## config.mk

```make
export PLATFORM = ihp-sg13g2
export DESIGN_NAME = piradip_shift_arbiter
export DESIGN_NICKNAME = d
export VERILOG_FILES = /design/src/rtl/piradip_shift_arbiter.sv
export SDC_FILE = /design/constraint.sdc
export NUM_CORES = 1
export LEC_CHECK = 0
export BUFFER_PORTS_ARGS = -buffer_cell sg13g2_buf_2
export CORE_ASPECT_RATIO = 1.25
export CORE_MARGIN = 20
export CORE_UTILIZATION = 43
export CTS_CLUSTER_SIZE = 7
export DETAILED_ROUTE_END_ITERATION = 6
export GPL_TIMING_DRIVEN = 0
export PLACE_DENSITY = 0.91
export RECOVER_POWER = 100
export SLEW_MARGIN = 10
export SYNTH_ARGS = -nofsm -noshare
export SYNTH_HDL_FRONTEND = slang
export SYNTH_SLANG_ARGS = --single-unit
```

## constraint.sdc

```tcl
create_clock -name clk -period 2.13 [get_ports clk]
set_input_delay 0.1065 -clock clk [delete_from_list [all_inputs] [get_ports clk]]
set_output_delay 0.1065 -clock clk [all_outputs]
set_load 0.01 [all_outputs]
```

## src/rtl/piradip_shift_arbiter.sv

```systemverilog
// Round-robin arbiter sharing one AXI-Stream left shifter among N_REQ
// requesters, with a tag FIFO routing results back in issue order.
//
// Ports:
//   clk, resetn                  clock, async active-low reset
//   req_tdata/tvalid/tready      per-requester {shift, data} request streams
//   rsp_tdata/tvalid/tready      per-requester result streams
//   sh_in_tdata/tvalid/tready    issue slot towards the shared shifter
//   sh_out_tdata/tvalid/tready   results from the shared shifter
//   inflight                     words issued but not yet returned
module piradip_shift_arbiter #(
    parameter int N_REQ        = 4,
    parameter int DATA_WIDTH   = 32,
    parameter int SHIFT_WIDTH  = $clog2(DATA_WIDTH) + 1,
    parameter int MAX_INFLIGHT = 8
) (
    input  logic                                        clk,
    input  logic                                        resetn,
    input  logic [N_REQ*(SHIFT_WIDTH+DATA_WIDTH)-1:0]   req_tdata,
    input  logic [N_REQ-1:0]                            req_tvalid,
    output logic [N_REQ-1:0]                            req_tready,
    output logic [N_REQ*DATA_WIDTH-1:0]                 rsp_tdata,
    output logic [N_REQ-1:0]                            rsp_tvalid,
    input  logic [N_REQ-1:0]                            rsp_tready,
    output logic [SHIFT_WIDTH+DATA_WIDTH-1:0]           sh_in_tdata,
    output logic                                        sh_in_tvalid,
    input  logic                                        sh_in_tready,
    input  logic [DATA_WIDTH-1:0]                       sh_out_tdata,
    input  logic                                        sh_out_tvalid,
    output logic                                        sh_out_tready,
    output logic [$clog2(MAX_INFLIGHT+1)-1:0]           inflight
);

    localparam int WORD = SHIFT_WIDTH + DATA_WIDTH;
    localparam int IW   = $clog2(N_REQ);
    localparam int PW   = $clog2(MAX_INFLIGHT);
    localparam int CW   = $clog2(MAX_INFLIGHT + 1);

    logic [IW-1:0] last_grant;
    logic [IW-1:0] gnt;
    logic [IW-1:0] cand;
    logic [IW-1:0] head;
    logic          found;
    logic          slot_free;
    logic          full;
    logic          empty;
    logic          accept;
    logic          pop;
    logic [PW-1:0] wr_ptr;
    logic [PW-1:0] rd_ptr;
    logic [IW-1:0] tags [MAX_INFLIGHT];

    assign slot_free = !sh_in_tvalid || sh_in_tready;
    assign full      = (inflight == CW'(MAX_INFLIGHT));
    assign empty     = (inflight == '0);

    // Search starts one past the last winner so every requester
    // gets a turn before anyone wins twice.
    always_comb begin
        found = 1'b0;
        gnt   = '0;
        cand  = '0;
        for (int k = 1; k <= N_REQ; k++) begin
            cand = IW'((int'(last_grant) + k) % N_REQ);
            if (!found && req_tvalid[cand]) begin
                found = 1'b1;
                gnt   = cand;
            end
        end
    end

    // No grant while full, even if a pop lands this cycle, and none
    // while reset is held so req_tready reads zero during reset.
    assign accept = resetn && found && slot_free && !full;

    always_comb begin
        req_tready = '0;
        if (accept) begin
            req_tready = N_REQ'(1) << gnt;
        end
    end

    assign head          = tags[rd_ptr];
    assign sh_out_tready = !empty && rsp_tready[head];
    assign pop           = sh_out_tvalid && sh_out_tready;
    assign rsp_tdata     = {N_REQ{sh_out_tdata}};

    always_comb begin
        rsp_tvalid = '0;
        if (sh_out_tvalid && !empty) begin
            rsp_tvalid = N_REQ'(1) << head;
        end
    end

    always_ff @(posedge clk or negedge resetn) begin
        if (!resetn) begin
            sh_in_tvalid <= 1'b0;
            sh_in_tdata  <= '0;
            last_grant   <= IW'(N_REQ - 1);
        end else if (accept) begin
            sh_in_tvalid <= 1'b1;
            sh_in_tdata  <= req_tdata[gnt*WORD +: WORD];
            last_grant   <= gnt;
        end else if (sh_in_tready) begin
            sh_in_tvalid <= 1'b0;
        end
    end

    // Tags are pushed at accept time so their order matches the
    // order words enter the in-order shifter.
    always_ff @(posedge clk or negedge resetn) begin
        if (!resetn) begin
            wr_ptr   <= '0;
            rd_ptr   <= '0;
            inflight <= '0;
        end else begin
            if (accept) begin
                wr_ptr <= wr_ptr + 1'b1;
            end
            if (pop) begin
                rd_ptr <= rd_ptr + 1'b1;
            end
            unique case ({accept, pop})
                2'b10:   inflight <= inflight + 1'b1;
                2'b01:   inflight <= inflight - 1'b1;
                default: inflight <= inflight;
            endcase
        end
    end

    always_ff @(posedge clk) begin
        if (accept) begin
            tags[wr_ptr] <= gnt;
        end
    end

endmodule

```

==> results.md, run 1 <==
- Run status: complete, but fails checks
- Failing checks: max-fanout violations
- CTS max path bufs: 2
- Mux cell area share after synthesis: 31.5%
- Slowest cell on the critical path: dfrbpq_1
- Post-CTS setup buffer count: 0
- Chip Height: 192 um
- Post-Syn Area per Cell: 19.1 um^2
- Worst endpoint required time: 2.02 ns
- Critical Path AT: 1.91 ns
- Via density: 5.46
- CTS tree: built
- Hold Path Class: in2reg
- Largest net degree at the start of global routing: 17
- DR WL/cell: 37.0 um
- Yosys synthesis warning count: 1
- P&R area growth vs syn: 49.1%
- Total number of vias: 4512
- Sequential fraction of the synthesis area: 41.5%
- Total wire length: 30.6 mm
- Global-route usage over all layers: 12.9%
- Yosys cell types: 28
- Max-cap check violation count: 0
- Area of the multi-input gates: 3390 um^2
- Root Driver: buf_8
- Clk_skew: 0.00614 ns
- Post-Synthesis Cell Area: 7900 um^2
- Worst Path Buf+Inv: 6
- Num CTS Buffers: 17
- H-tree Lvls: 4
- Clock Pin Slew Worst Setup and Hold Paths: 0.03 ns
- Max stage delay on crit path: 0.23 ns
- Period utilization: 94.5%
- Setup_tns: 0 ns
- Die Width: 161 um
- Largest family of logic cells by synthesized area: multiplexers
- Antenna Cells: 0
- XOR/XNOR share of the synthesized area: 1.65%
- Die ar.: 30900 um^2
- Fin. Hold Viols: 0
- Total grt overflow: 0
- # Taps: 0
- Critical path endpoint category: output port
- Crit path max-delay family: buffers and inverters
- Initial Util: 44.3%
- Synth Flop Type: dfrbpq_1
- I/O pin count: 376
- Initial antenna violation count: 0
- Vias in the first global route: 4483
- Most frequent CP cell: buf_2
- Max-slew headroom: 83.9%
- Crit Path Class: reg2out
- RSZ-0062 raised after global routing: no
- DR DRC count: 0
- Post-layout util: 66.1%
- Final setup viols: 0
- Final min period: 2.01 ns
- Filler cells: 936
- Pwr/cell area: 610 nW/um^2
- Row cnt: 39
- Worst-path cell chain: nor2_1 -> a221oi_1 -> buf_2 -> buf_2 -> buf_1 -> buf_1 -> inv_1 -> nor3_1 -> buf_2
- Slew @ Worst Pin: 0.404 ns
- Max-fanout violation count: 1
- Nets: 1012
- Worst VDD drop: 13.8 mV
- # port buffers: 343
- Clock Sink Count: 67
- # hold bufs at CTS: 0
- Flops & latches, synth: 67
- Post-DP HPWL: 27.3 mm
- DR iter-0 viols: 273
- First-pass GRT wire length: 41.2 mm
- LEAKAGE: 463 nW
- Clock latency on the worst-skew pair: 0.29 ns
- Syn Inst Count: 413
- Compound-Gate Fraction of Synth Area: 2.66%
- Critical path launch point type: flip-flop
- Core Region: 17800 um^2
- Drt first pass iters: 4
- Antenna Nets Post-Route: 0
- Layout cell share with drive strength beyond 1: 23.6%
- Simple-Gate Fraction of Synth Area: 7.14%
- GP Congestion: 0.752
- CP max FO: 8
- Register Area: 3280 um^2
- Slew Limit Fails: 0
- FMAX: 497 MHz
==> report_power, final <==
part	switching [W]	total [W]	internal (W)
clock network	0.000458	0.00160	0.00114
registers	0.000226	0.00279	0.00257
logic	0.00124	0.00280	0.00156
==> flip-flops by register name, summed over array words and instances, names as in the netlist <==
register and cells:
wr_ptr 3, sh_in_tvalid 1, last_grant 2, inflight 4, sh_in_tdata 38, tags 16, rd_ptr 3
==> path summary, 6_finish.rpt <==
| check | from | endpoint | slack [ns] | cells after the start |
|---|---|---|---|---|
| worst max-delay path | last_grant[1] | req_tready[3] | 0.12 | 9 |
| worst min-delay path | sh_in_tready | sh_in_tvalid | 0.02 | 3 |
| worst max register to register | last_grant[1] | sh_in_tdata[24] | 0.19 | 8 |
| worst min register to register | tags[7][1] | tags[7][1] | 0.29 | 2 |
| max in group asynchronous | resetn | sh_in_tdata[26] | 1.42 | 4 |
| min in group asynchronous | resetn | sh_in_tdata[17] | 0.28 | 3 |
==> final cells by class <==
class,count,area share [%]
tie cells,16,0.985
repair buffers,369,25.4
clock buffers,17,6.36
multi-input cells,186,28.7
inverters,6,0.277
plain buffers,153,9.84
flip-flops and latches,67,27.8
clock inverters,13,0.600
==> timing repair <==
item,4_1_cts,5_1_grt
setup endpoints to repair,2,17
gates resized for setup,1,4
cloned,0,0
==> routing by layer <==
layer | wire length [um] | global-route usage (%)
Metal2 | 14600 | 31.2
Metal3 | 14600 | 21.3
Metal4 | 1480 | 0.415
Metal5 | 0 | 0
==> placed cells by master (no fill, tap or decap), drive strengths merged, types with 4 or more instances in the layout <==
cell type / n
buf: 539
dfrbpq: 67
mux2: 49
mux4: 42
inv: 19
nand2: 16
tiehi: 16
o21ai: 12
nor2: 11
nor3: 8
xnor2: 8
a21oi: 7
and2: 6
nor2b: 6
nor4: 4
nand4: 4
==> kinds of logic after synthesis <==
| logic type | Yosys count |
|---|---|
| other | 1 |
| xor gates and xnor gates | 9 |
| and+or+nand+nor | 64 |
| buffers and inverters | 159 |
| muxes | 91 |
| AOI/OAI and AO/OA | 22 |
| DFF | 67 |
==> metrics by stage <==
| step | total power, W | instances | instance area (um^2) | hold WS, ns | worst slack, ns |
|---|---|---|---|---|---|
| 6_report | 0.00719 | 827 | 11800 | 0.0239 | 0.117 |
| 5_1_grt | 0.00751 | 827 | 11800 | 0.0140 | 0.0112 |
| 4_1_cts | 0.00739 | 827 | 12100 | 0.00722 | 0.0442 |
| 3_5_place_dp | 0.00578 | 797 | 11300 | 0.280 | -0.253 |
| 3_3_place_gp | 0.00562 | 771 | 11100 | 0.274 | 0.116 |
| 2_1_floorplan | 0.00469 | 428 | 8010 | 0.204 | 0.654 |
==> Yosys cell counts, drive strengths merged (6+ instances only) <==
cell type	n	area share [%]
buf	153	15
a21oi	7	0.80
nor2	11	1.0
mux4	42	20
xnor2	8	1.5
and2	6	0.69
nand2	16	1.5
o21ai	12	1.4
inv	6	0.41
nor2b	6	0.69
dfrbpq	67	42
nor3	8	1.0
mux2	49	11
==> worst min-delay path, delay by kind of cell <==
| family | cells | cell delay, ns |
|---|---|---|
| buf+inv | 1 | 0.05 |
| simple gates | 2 | 0.12 |
No activity file was read; power rests on OpenSTA's default activity.
==> inputs of run 2 (changes only) <==
- ABC_AREA: not set -> 1
- CORE_UTILIZATION: 43 -> 45
- PLACE_DENSITY: 0.91 -> 0.92
==> results.md, run 2 <==
- CTS max path bufs: 2 (unchanged)
- Biggest regs: sh_in_tdata (38), tags (16), inflight (4)
- Total number of vias: 5741 (+27%)
- Max reg flops: 38 (unchanged)
- Nets: 1293 (+28%)
- Area of the multi-input gates: 3780 um^2 (+12%)
- Worst-path cell chain: buf_8 -> buf_4 -> o21ai_1 -> nand2_2 -> nand2_2 -> nor3_2 -> nand2_2 -> nand2_2 -> nor2_2 -> buf_1 -> nor2_2 -> buf_4 -> buf_4 -> buf_4 -> buf_1 -> a221oi_1 -> a21oi_2
- Worst Path Buf+Inv: 7 (+1)
- Slew Limit Fails: 0 (unchanged)
- Filler cells: 1011 (+8.0%)
- Drt first pass iters: 4 (unchanged)
- Post-DP HPWL: 26.3 mm (-3.7%)
- Setup_tns: 0 ns (unchanged)
- Post-Synthesis Cell Area: 8690 um^2 (+9.9%)
- Clock Pin Slew Worst Setup and Hold Paths: 0.03 ns (about the same)
- Largest net degree at the start of global routing: 17 (unchanged)
- DR WL/cell: 27.3 um (-26%)
- LEAKAGE: 456 nW (-1.7%)
- Antenna Cells: 0 (unchanged)
- CP max FO: 8 (unchanged)
- Via density: 5.18 (-5.0%)
- Critical Path AT: 2.20 ns (+0.29 ns)
- Core Region: 18700 um^2 (+5.0%)
- Slew @ Worst Pin: 0.313 ns (-0.0911 ns)
- Synth Flop Type: dfrbpq_1
- XOR/XNOR share of the synthesized area: 1.34% (-0.32 points)
- Post-Syn Area per Cell: 12.9 um^2 (-33%)
- Mux cell area share after synthesis: 0% (-31 points)
- Slowest cell on the critical path: a221oi_1
- # port buffers: 343 (unchanged)
- Worst endpoint required time: 2.30 ns (+0.28 ns)
- Clock Sink Count: 67 (unchanged)
- Die ar.: 32100 um^2 (+3.9%)
- Clk_skew: 0.00706 ns (+0.000912 ns)
- P&R area growth vs syn: 48.6%
- Simple-Gate Fraction of Synth Area: 26.5% (+19 points)
- First-pass GRT wire length: 43.3 mm (+4.9%)
- Max-cap check violation count: 0 (unchanged)
- Hold Path Class: in2reg
- Initial antenna violation count: 0 (unchanged)
- Period utilization: 95.0% (+0.50 points)
- Register with the most flip-flops: sh_in_tdata
- Final setup viols: 0 (unchanged)
- Worst VDD drop: 13.5 mV (-2.0%)
- DR DRC count: 0 (unchanged)
- Max stage delay on crit path: 0.23 ns (about the same)
- Fin. Hold Viols: 0 (unchanged)
- Most common cell after layout, fill and taps aside: buf_1
- Register Area: 3280 um^2 (about the same)
- Max-slew headroom: 87.5% (+3.6 points)
- H-tree Lvls: 4 (unchanged)
- Commonest non-fill, non-tap cells in the layout: 331 x buf_1, 189 x buf_2, 66 x dfrbpq_1, 64 x nand2_1, 54 x nor2_1
- Top-area cell type share of the netlist area: 37.8% (-3.7 points)
- Compound-Gate Fraction of Synth Area: 15.2% (+13 points)
- Yosys cell types: 30 (+7.1%)
- Final hold slack: 0.0491 ns (+0.0252 ns)
- Synth top area cells: dfrbpq_1 38%, buf_1 11%, nand2_1 5.4%
- Initial Util: 46.4% (+2.1 points)
- Chip Height: 195 um (+2.0%)
- Final min period: 2.02 ns (+0.0105 ns)
- Pwr/cell area: 729 nW/um^2 (+19%)
- Critical path endpoint category: flip-flop
- Vias in the first global route: 5510 (+23%)
- Flops & latches, synth: 67 (unchanged)
- Global-route usage over all layers: 12.4% (-0.53 points)
- GP Congestion: 0.650 (-14%)
- Layout cell share with drive strength beyond 1: 26.0% (+2.4 points)
- Clock latency on the worst-skew pair: 0.29 ns (about the same)
- Row cnt: 40 (+2.6%)
- Critical path launch point type: flip-flop
- Syn Inst Count: 676 (+64%)
- Root Driver: buf_8
- Sequential fraction of the synthesis area: 37.8% (-3.7 points)
- Num CTS Buffers: 17 (unchanged)
- DR iter-0 viols: 364 (+33%)
- Yosys synthesis warning count: 1 (unchanged)
- Run status: complete, but fails checks
- Crit Path Class: reg2reg
- Max-fanout violation count: 1 (unchanged)
- CTS tree: built
- Crit path max-delay family: buffers and inverters
- Leading cell types by count after synthesis: 137 x buf_1, 67 x dfrbpq_1, 65 x nand2_1
- Total wire length: 30.3 mm (-1.1%)
- Die Width: 164 um (+1.9%)
- Largest family of logic cells by synthesized area: simple AND/OR/NAND/NOR gates
- I/O pin count: 376 (unchanged)
- FMAX: 494 MHz (-0.52%)
- # Taps: 0 (unchanged)
- Cell type with the highest aggregate area in the netlist: dfrbpq_1
- Antenna Nets Post-Route: 0 (unchanged)
- Total grt overflow: 0 (unchanged)
- Post-layout util: 68.9% (+2.8 points)
- Most frequent cell after synthesis: buf_1
- Failing checks: max-fanout violations
[run 2: cell types whose count changed in the layout (fill, tap and decap cells not counted), sizes merged, moves of 42 or more]
cell,previous run,this run
nor2b,6,57
nand2,16,72
a21oi,7,64
mux2,49,0
nor2,11,65
mux4,42,0
[run 2: worst paths after layout]
check | cells after the start | from | slack, ns | to
min in group asynchronous | 3 | resetn | 0.31 | wr_ptr[2]
max in group asynchronous | 5 | resetn | 1.21 | sh_in_tdata[0]
worst max register to register | 17 | last_grant[0] | 0.11 | sh_in_tdata[36]
worst min register to register | 2 | tags[1][0] | 0.29 | tags[1][0]
worst min-delay path | 3 | req_tdata[85] | 0.05 | sh_in_tdata[9]
worst max-delay path | 17 | last_grant[0] | 0.11 | sh_in_tdata[36]
[run 2: where the power goes]
part	switching (W)	total, W	internal, W
clock network	0.000458	0.00160	0.00114
logic	0.00286	0.00499	0.00213
registers	0.000235	0.00283	0.00259
[run 2: repair_timing]
action	4_1_cts	5_1_grt
pin swaps	4	9
hold buffers	1	0
setup buffers	1	2
resized for setup	20	21
endpoints found under the setup margin	42	34
endpoints found under the hold margin	1	0
[run 2: cell families (layout without fill, tap and decap cells)]
family | Yosys count | after routing
AOI/OAI and AO/OA | 128 | 128
other | 1 | 16
DFF | 67 | 67
xor gates and xnor gates | 8 | 8
and+or+nand+nor | 267 | 267
buffers and inverters | 205 | 622
[run 2: worst min-delay path, stage by stage]
cell,delay (ns)
buf_2,0.05
a221oi_1,0.07
a21oi_2,0.05
[run 2: layout make-up]
| cell class | instances | share of cell area (%) |
|---|---|---|
| Buffer | 158 | 10.6 |
| Clock buffer | 17 | 5.80 |
| Clock inverter | 13 | 0.548 |
| Inverter | 47 | 2.22 |
| Multi-Input combinational cell | 403 | 29.3 |
| Sequential cell | 67 | 25.4 |
| Tie cell | 16 | 0.900 |
| Timing Repair Buffer | 387 | 25.2 |
[run 2: metrics by stage]
| stage | setup slack (ns) | cell area (um^2) | std cells | power (W) |
|---|---|---|---|---|
| 4_1_cts | -0.0102 | 13100 | 1106 | 0.00932 |
| 6_report | 0.106 | 12900 | 1108 | 0.00941 |
| 3_3_place_gp | 0.199 | 11900 | 1034 | 0.00724 |
| 3_5_place_dp | -0.411 | 12200 | 1074 | 0.00759 |
| 2_1_floorplan | 0.715 | 8800 | 691 | 0.00587 |
| 5_1_grt | -0.000174 | 12900 | 1108 | 0.0100 |
[run 2: layer usage]
| metal | wire length [um] | share of wire (%) | GRT usage, % |
|---|---|---|---|
| Metal4 | 1040 | 3.4 | 0.289 |
| Metal3 | 13500 | 45 | 19.3 |
| Metal5 | 1 | 0.0033 | 0 |
| Metal2 | 15700 | 52 | 31.2 |
==> inputs of run 3 (changes only) <==
- CELL_PAD_IN_SITES_DETAIL_PLACEMENT: not set -> 1
- CELL_PAD_IN_SITES_GLOBAL_PLACEMENT: not set -> 2
- CORE_UTILIZATION: 45 -> 24
- TNS_END_PERCENT: not set -> 1
==> results.md, run 3 (same netlist as run 2, synthesis figures left out) <==
- Final min period: 1.99 ns (-0.0329 ns)
- Post-DP HPWL: 30.2 mm (+15%)
- I/O pin count: 376 (unchanged)
- Max stage delay on crit path: 0.19 ns (-0.04 ns)
- FMAX: 502 MHz (+1.7%)
- Biggest regs: sh_in_tdata (38), tags (16), inflight (4)
- Antenna Cells: 0 (unchanged)
- DR iter-0 viols: 218 (-40%)
- Total grt overflow: 0 (unchanged)
- DR WL Metal3: 16.8 mm (+24%)
- Die Width: 210 um (+28%)
- Global-route usage over all layers: 8.42% (-4.0 points)
- Most common cell after layout, fill and taps aside: buf_1
- Vias in the first global route: 6032 (+9.5%)
- Die ar.: 53100 um^2 (+66%)
- # Taps: 0 (unchanged)
- Pwr/cell area: 742 nW/um^2 (+1.8%)
- Clock Sink Count: 67 (unchanged)
- Num CTS Buffers: 17 (unchanged)
- Crit Reg-Reg Startpoint: last_grant[0]
- Reg-to-reg endpoint: sh_in_tdata[36]
- CP max FO: 8 (unchanged)
- Fin. Hold Viols: 0 (unchanged)
- CP startpoint: last_grant[0]
- Antenna Nets Post-Route: 0 (unchanged)
- Reg2reg path depth: 22 (+5)
- Inst Count DP: 1073 (-0.093%)
- Cell count along the critical path: 22 (+5)
- Period utilization: 93.5% (-1.5 points)
- Slew Limit Fails: 0 (unchanged)
- Failing checks: max-fanout violations
- Critical path endpoint category: flip-flop
- Initial antenna violation count: 0 (unchanged)
- Slowest cell on the critical path: dfrbpq_2
- Largest net degree at the start of global routing: 17 (unchanged)
- Final hold slack: 0.0566 ns (+0.00749 ns)
- Max-fanout violation count: 1 (unchanged)
- Post-route setup slack: 0.139 ns (+0.0329 ns)
- CTS max path bufs: 2 (unchanged)
- Worst-path cell chain: buf_8 -> buf_4 -> nand2_1 -> o21ai_1 -> nand2_2 -> nand2_2 -> nor3_2 -> nand2_2 -> nand2_2 -> nor2_2 -> inv_4 -> nor2_2 -> buf_8 -> buf_8 -> inv_4 -> buf_16 -> buf_4 -> buf_16 -> buf_8 -> nor2b_2 -> a221oi_1 -> a21oi_2
- DR WL/cell: 31.1 um (+14%)
- Commonest non-fill, non-tap cells in the layout: 338 x buf_1, 184 x buf_2, 66 x dfrbpq_1, 64 x nand2_1, 56 x nor2_1
- Nets: 1294 (+0.077%)
- P&R area growth vs syn: 48.4%
- Layout cell share with drive strength beyond 1: 25.2% (-0.83 points)
- Max reg flops: 38 (unchanged)
- Hold Path Class: in2reg
- LEAKAGE: 1360 nW (+200%)
- Root Driver: buf_8
- Row cnt: 55 (+38%)
- Setup crit end: sh_in_tdata[36]
- Metal2 WL: 17.3 mm (+10%)
- # port buffers: 343 (unchanged)
- Worst endpoint required time: 2.30 ns (about the same)
- Critical Path AT: 2.16 ns (-0.04 ns)
- Initial Util: 24.6% (-22 points)
- Clock Pin Slew Worst Setup and Hold Paths: 0.03 ns (about the same)
- Run status: complete, but fails checks
- Worst VDD drop: 22.0 mV (+63%)
- Crit path max-delay family: buffers and inverters
- DR DRC count: 0 (unchanged)
- GP Congestion: 0.654 (+0.62%)
- Max-slew headroom: 84.3% (-3.2 points)
- Chip Height: 253 um (+29%)
- CTS tree: built
- Crit Path Class: reg2reg
- Critical path launch point type: flip-flop
- Total wire length: 34.4 mm (+14%)
- Slew @ Worst Pin: 0.394 ns (+0.0809 ns)
- Clock latency on the worst-skew pair: 0.29 ns (about the same)
- H-tree Lvls: 4 (unchanged)
- Max-cap check violation count: 0 (unchanged)
- Register with the most flip-flops: sh_in_tdata
- Worst Path Buf+Inv: 10 (+3)
- Drt first pass iters: 4 (unchanged)
- Total number of vias: 5682 (-1.0%)
- Core Region: 35300 um^2 (+89%)
- Post-layout util: 36.5% (-32 points)
- Non-filler cells, final: 1109 (+0.090%)
- Via density: 5.12 (-1.1%)
- First-pass GRT wire length: 49.1 mm (+14%)
- Filler cells: 2796 (+180%)
- Dpl ws: -0.507 ns (-0.0960 ns)
- Final setup viols: 0 (unchanged)
- Reg-to-reg slack, setup: 0.14 ns (+0.03 ns)
- Routed wl Metal4: 348 um (-67%)
- Clk_skew: 0.00682 ns (-0.000240 ns)
-- run 3: cell types whose count changed in the layout (fill, tap and decap cells not counted) --
cell | previous run | this run
buf_1 | 331 | 338
buf_2 | 189 | 184
buf_4 | 13 | 11
buf_8 | 10 | 11
nor2_1 | 54 | 56
nor2_2 | 11 | 9
nor3_1 | 23 | 24
nor3_2 | 2 | 1
-- run 3: worst reg2reg max path: stages (launching register included) --
cell      delay, ns
dfrbpq_2       0.19
buf_8          0.08
buf_4          0.09
nand2_1        0.04
o21ai_1        0.09
nand2_2        0.08
nand2_2        0.08
nor3_2         0.11
nand2_2        0.07
nand2_2        0.04
nor2_2         0.06
inv_4          0.05
nor2_2         0.04
buf_8          0.08
buf_8          0.09
inv_4          0.04
buf_16         0.07
buf_4          0.13
buf_16         0.09
buf_8          0.08
nor2b_2        0.03
a221oi_1       0.15
a21oi_2        0.10
-- run 3: how the worst min path moves through the flow --
| stage | startpoint | slack (ns) | depth (start not counted) | end |
|---|---|---|---|---|
| 6_report | req_tdata[28] | 0.06 | 3 | sh_in_tdata[28] |
| 4_1_cts | req_tdata[86] | 0.04 | 3 | sh_in_tdata[10] |
| 3_5_place_dp | sh_in_tready | 0.26 | 2 | sh_in_tvalid |
| 5_1_grt | req_tdata[95] | 0.03 | 3 | sh_in_tdata[19] |
| 2_1_floorplan | sh_in_tready | 0.19 | 1 | sh_in_tvalid |
| 3_3_place_gp | sh_in_tready | 0.26 | 2 | sh_in_tvalid |
-- run 3: area by class of cell --
class | count | area [um^2] | share of cell area (%)
Buffer | 157 | 1360 | 10.6
Clock inverter | 13 | 70.8 | 0.549
Sequential cell | 67 | 3280 | 25.5
Clock buffer | 17 | 749 | 5.81
Timing Repair Buffer | 389 | 3260 | 25.3
Tie cell | 16 | 116 | 0.901
Multi-Input combinational cell | 403 | 3760 | 29.2
Inverter | 47 | 287 | 2.22
-- run 3: metrics by stage --
stage / area [um^2] / power (W) / setup TNS, ns
2_1_floorplan: 8800 / 0.00587 / 0
4_1_cts: 13100 / 0.00957 / 0
3_5_place_dp: 12200 / 0.00778 / -13.81
3_3_place_gp: 11900 / 0.00740 / 0
6_report: 12900 / 0.00957 / 0
5_1_grt: 12900 / 0.0103 / -0.00497
-- run 3: timing repair --
item | CTS | global route
setup buffers | 3 | 3
cloned | 0 | 0
endpoints found under the setup margin | 41 | 38
hold endpoints to repair | 1 | 0
resized for setup | 21 | 21
pin swaps | 4 | 9
hold buffers | 1 | 0
-- run 3: power by group --
group | total [W] | switching, W | internal [W]
sequential | 0.00282 | 0.000231 | 0.00259
combinational | 0.00513 | 0.00297 | 0.00216
clock | 0.00162 | 0.000479 | 0.00114
-- run 3: metal layers --
| layer | part of all wire, % | global-route usage [%] |
|---|---|---|
| Metal5 | 0 | 0 |
| Metal4 | 1.0 | 0 |
| Metal3 | 49 | 14.5 |
| Metal2 | 50 | 19.8 |
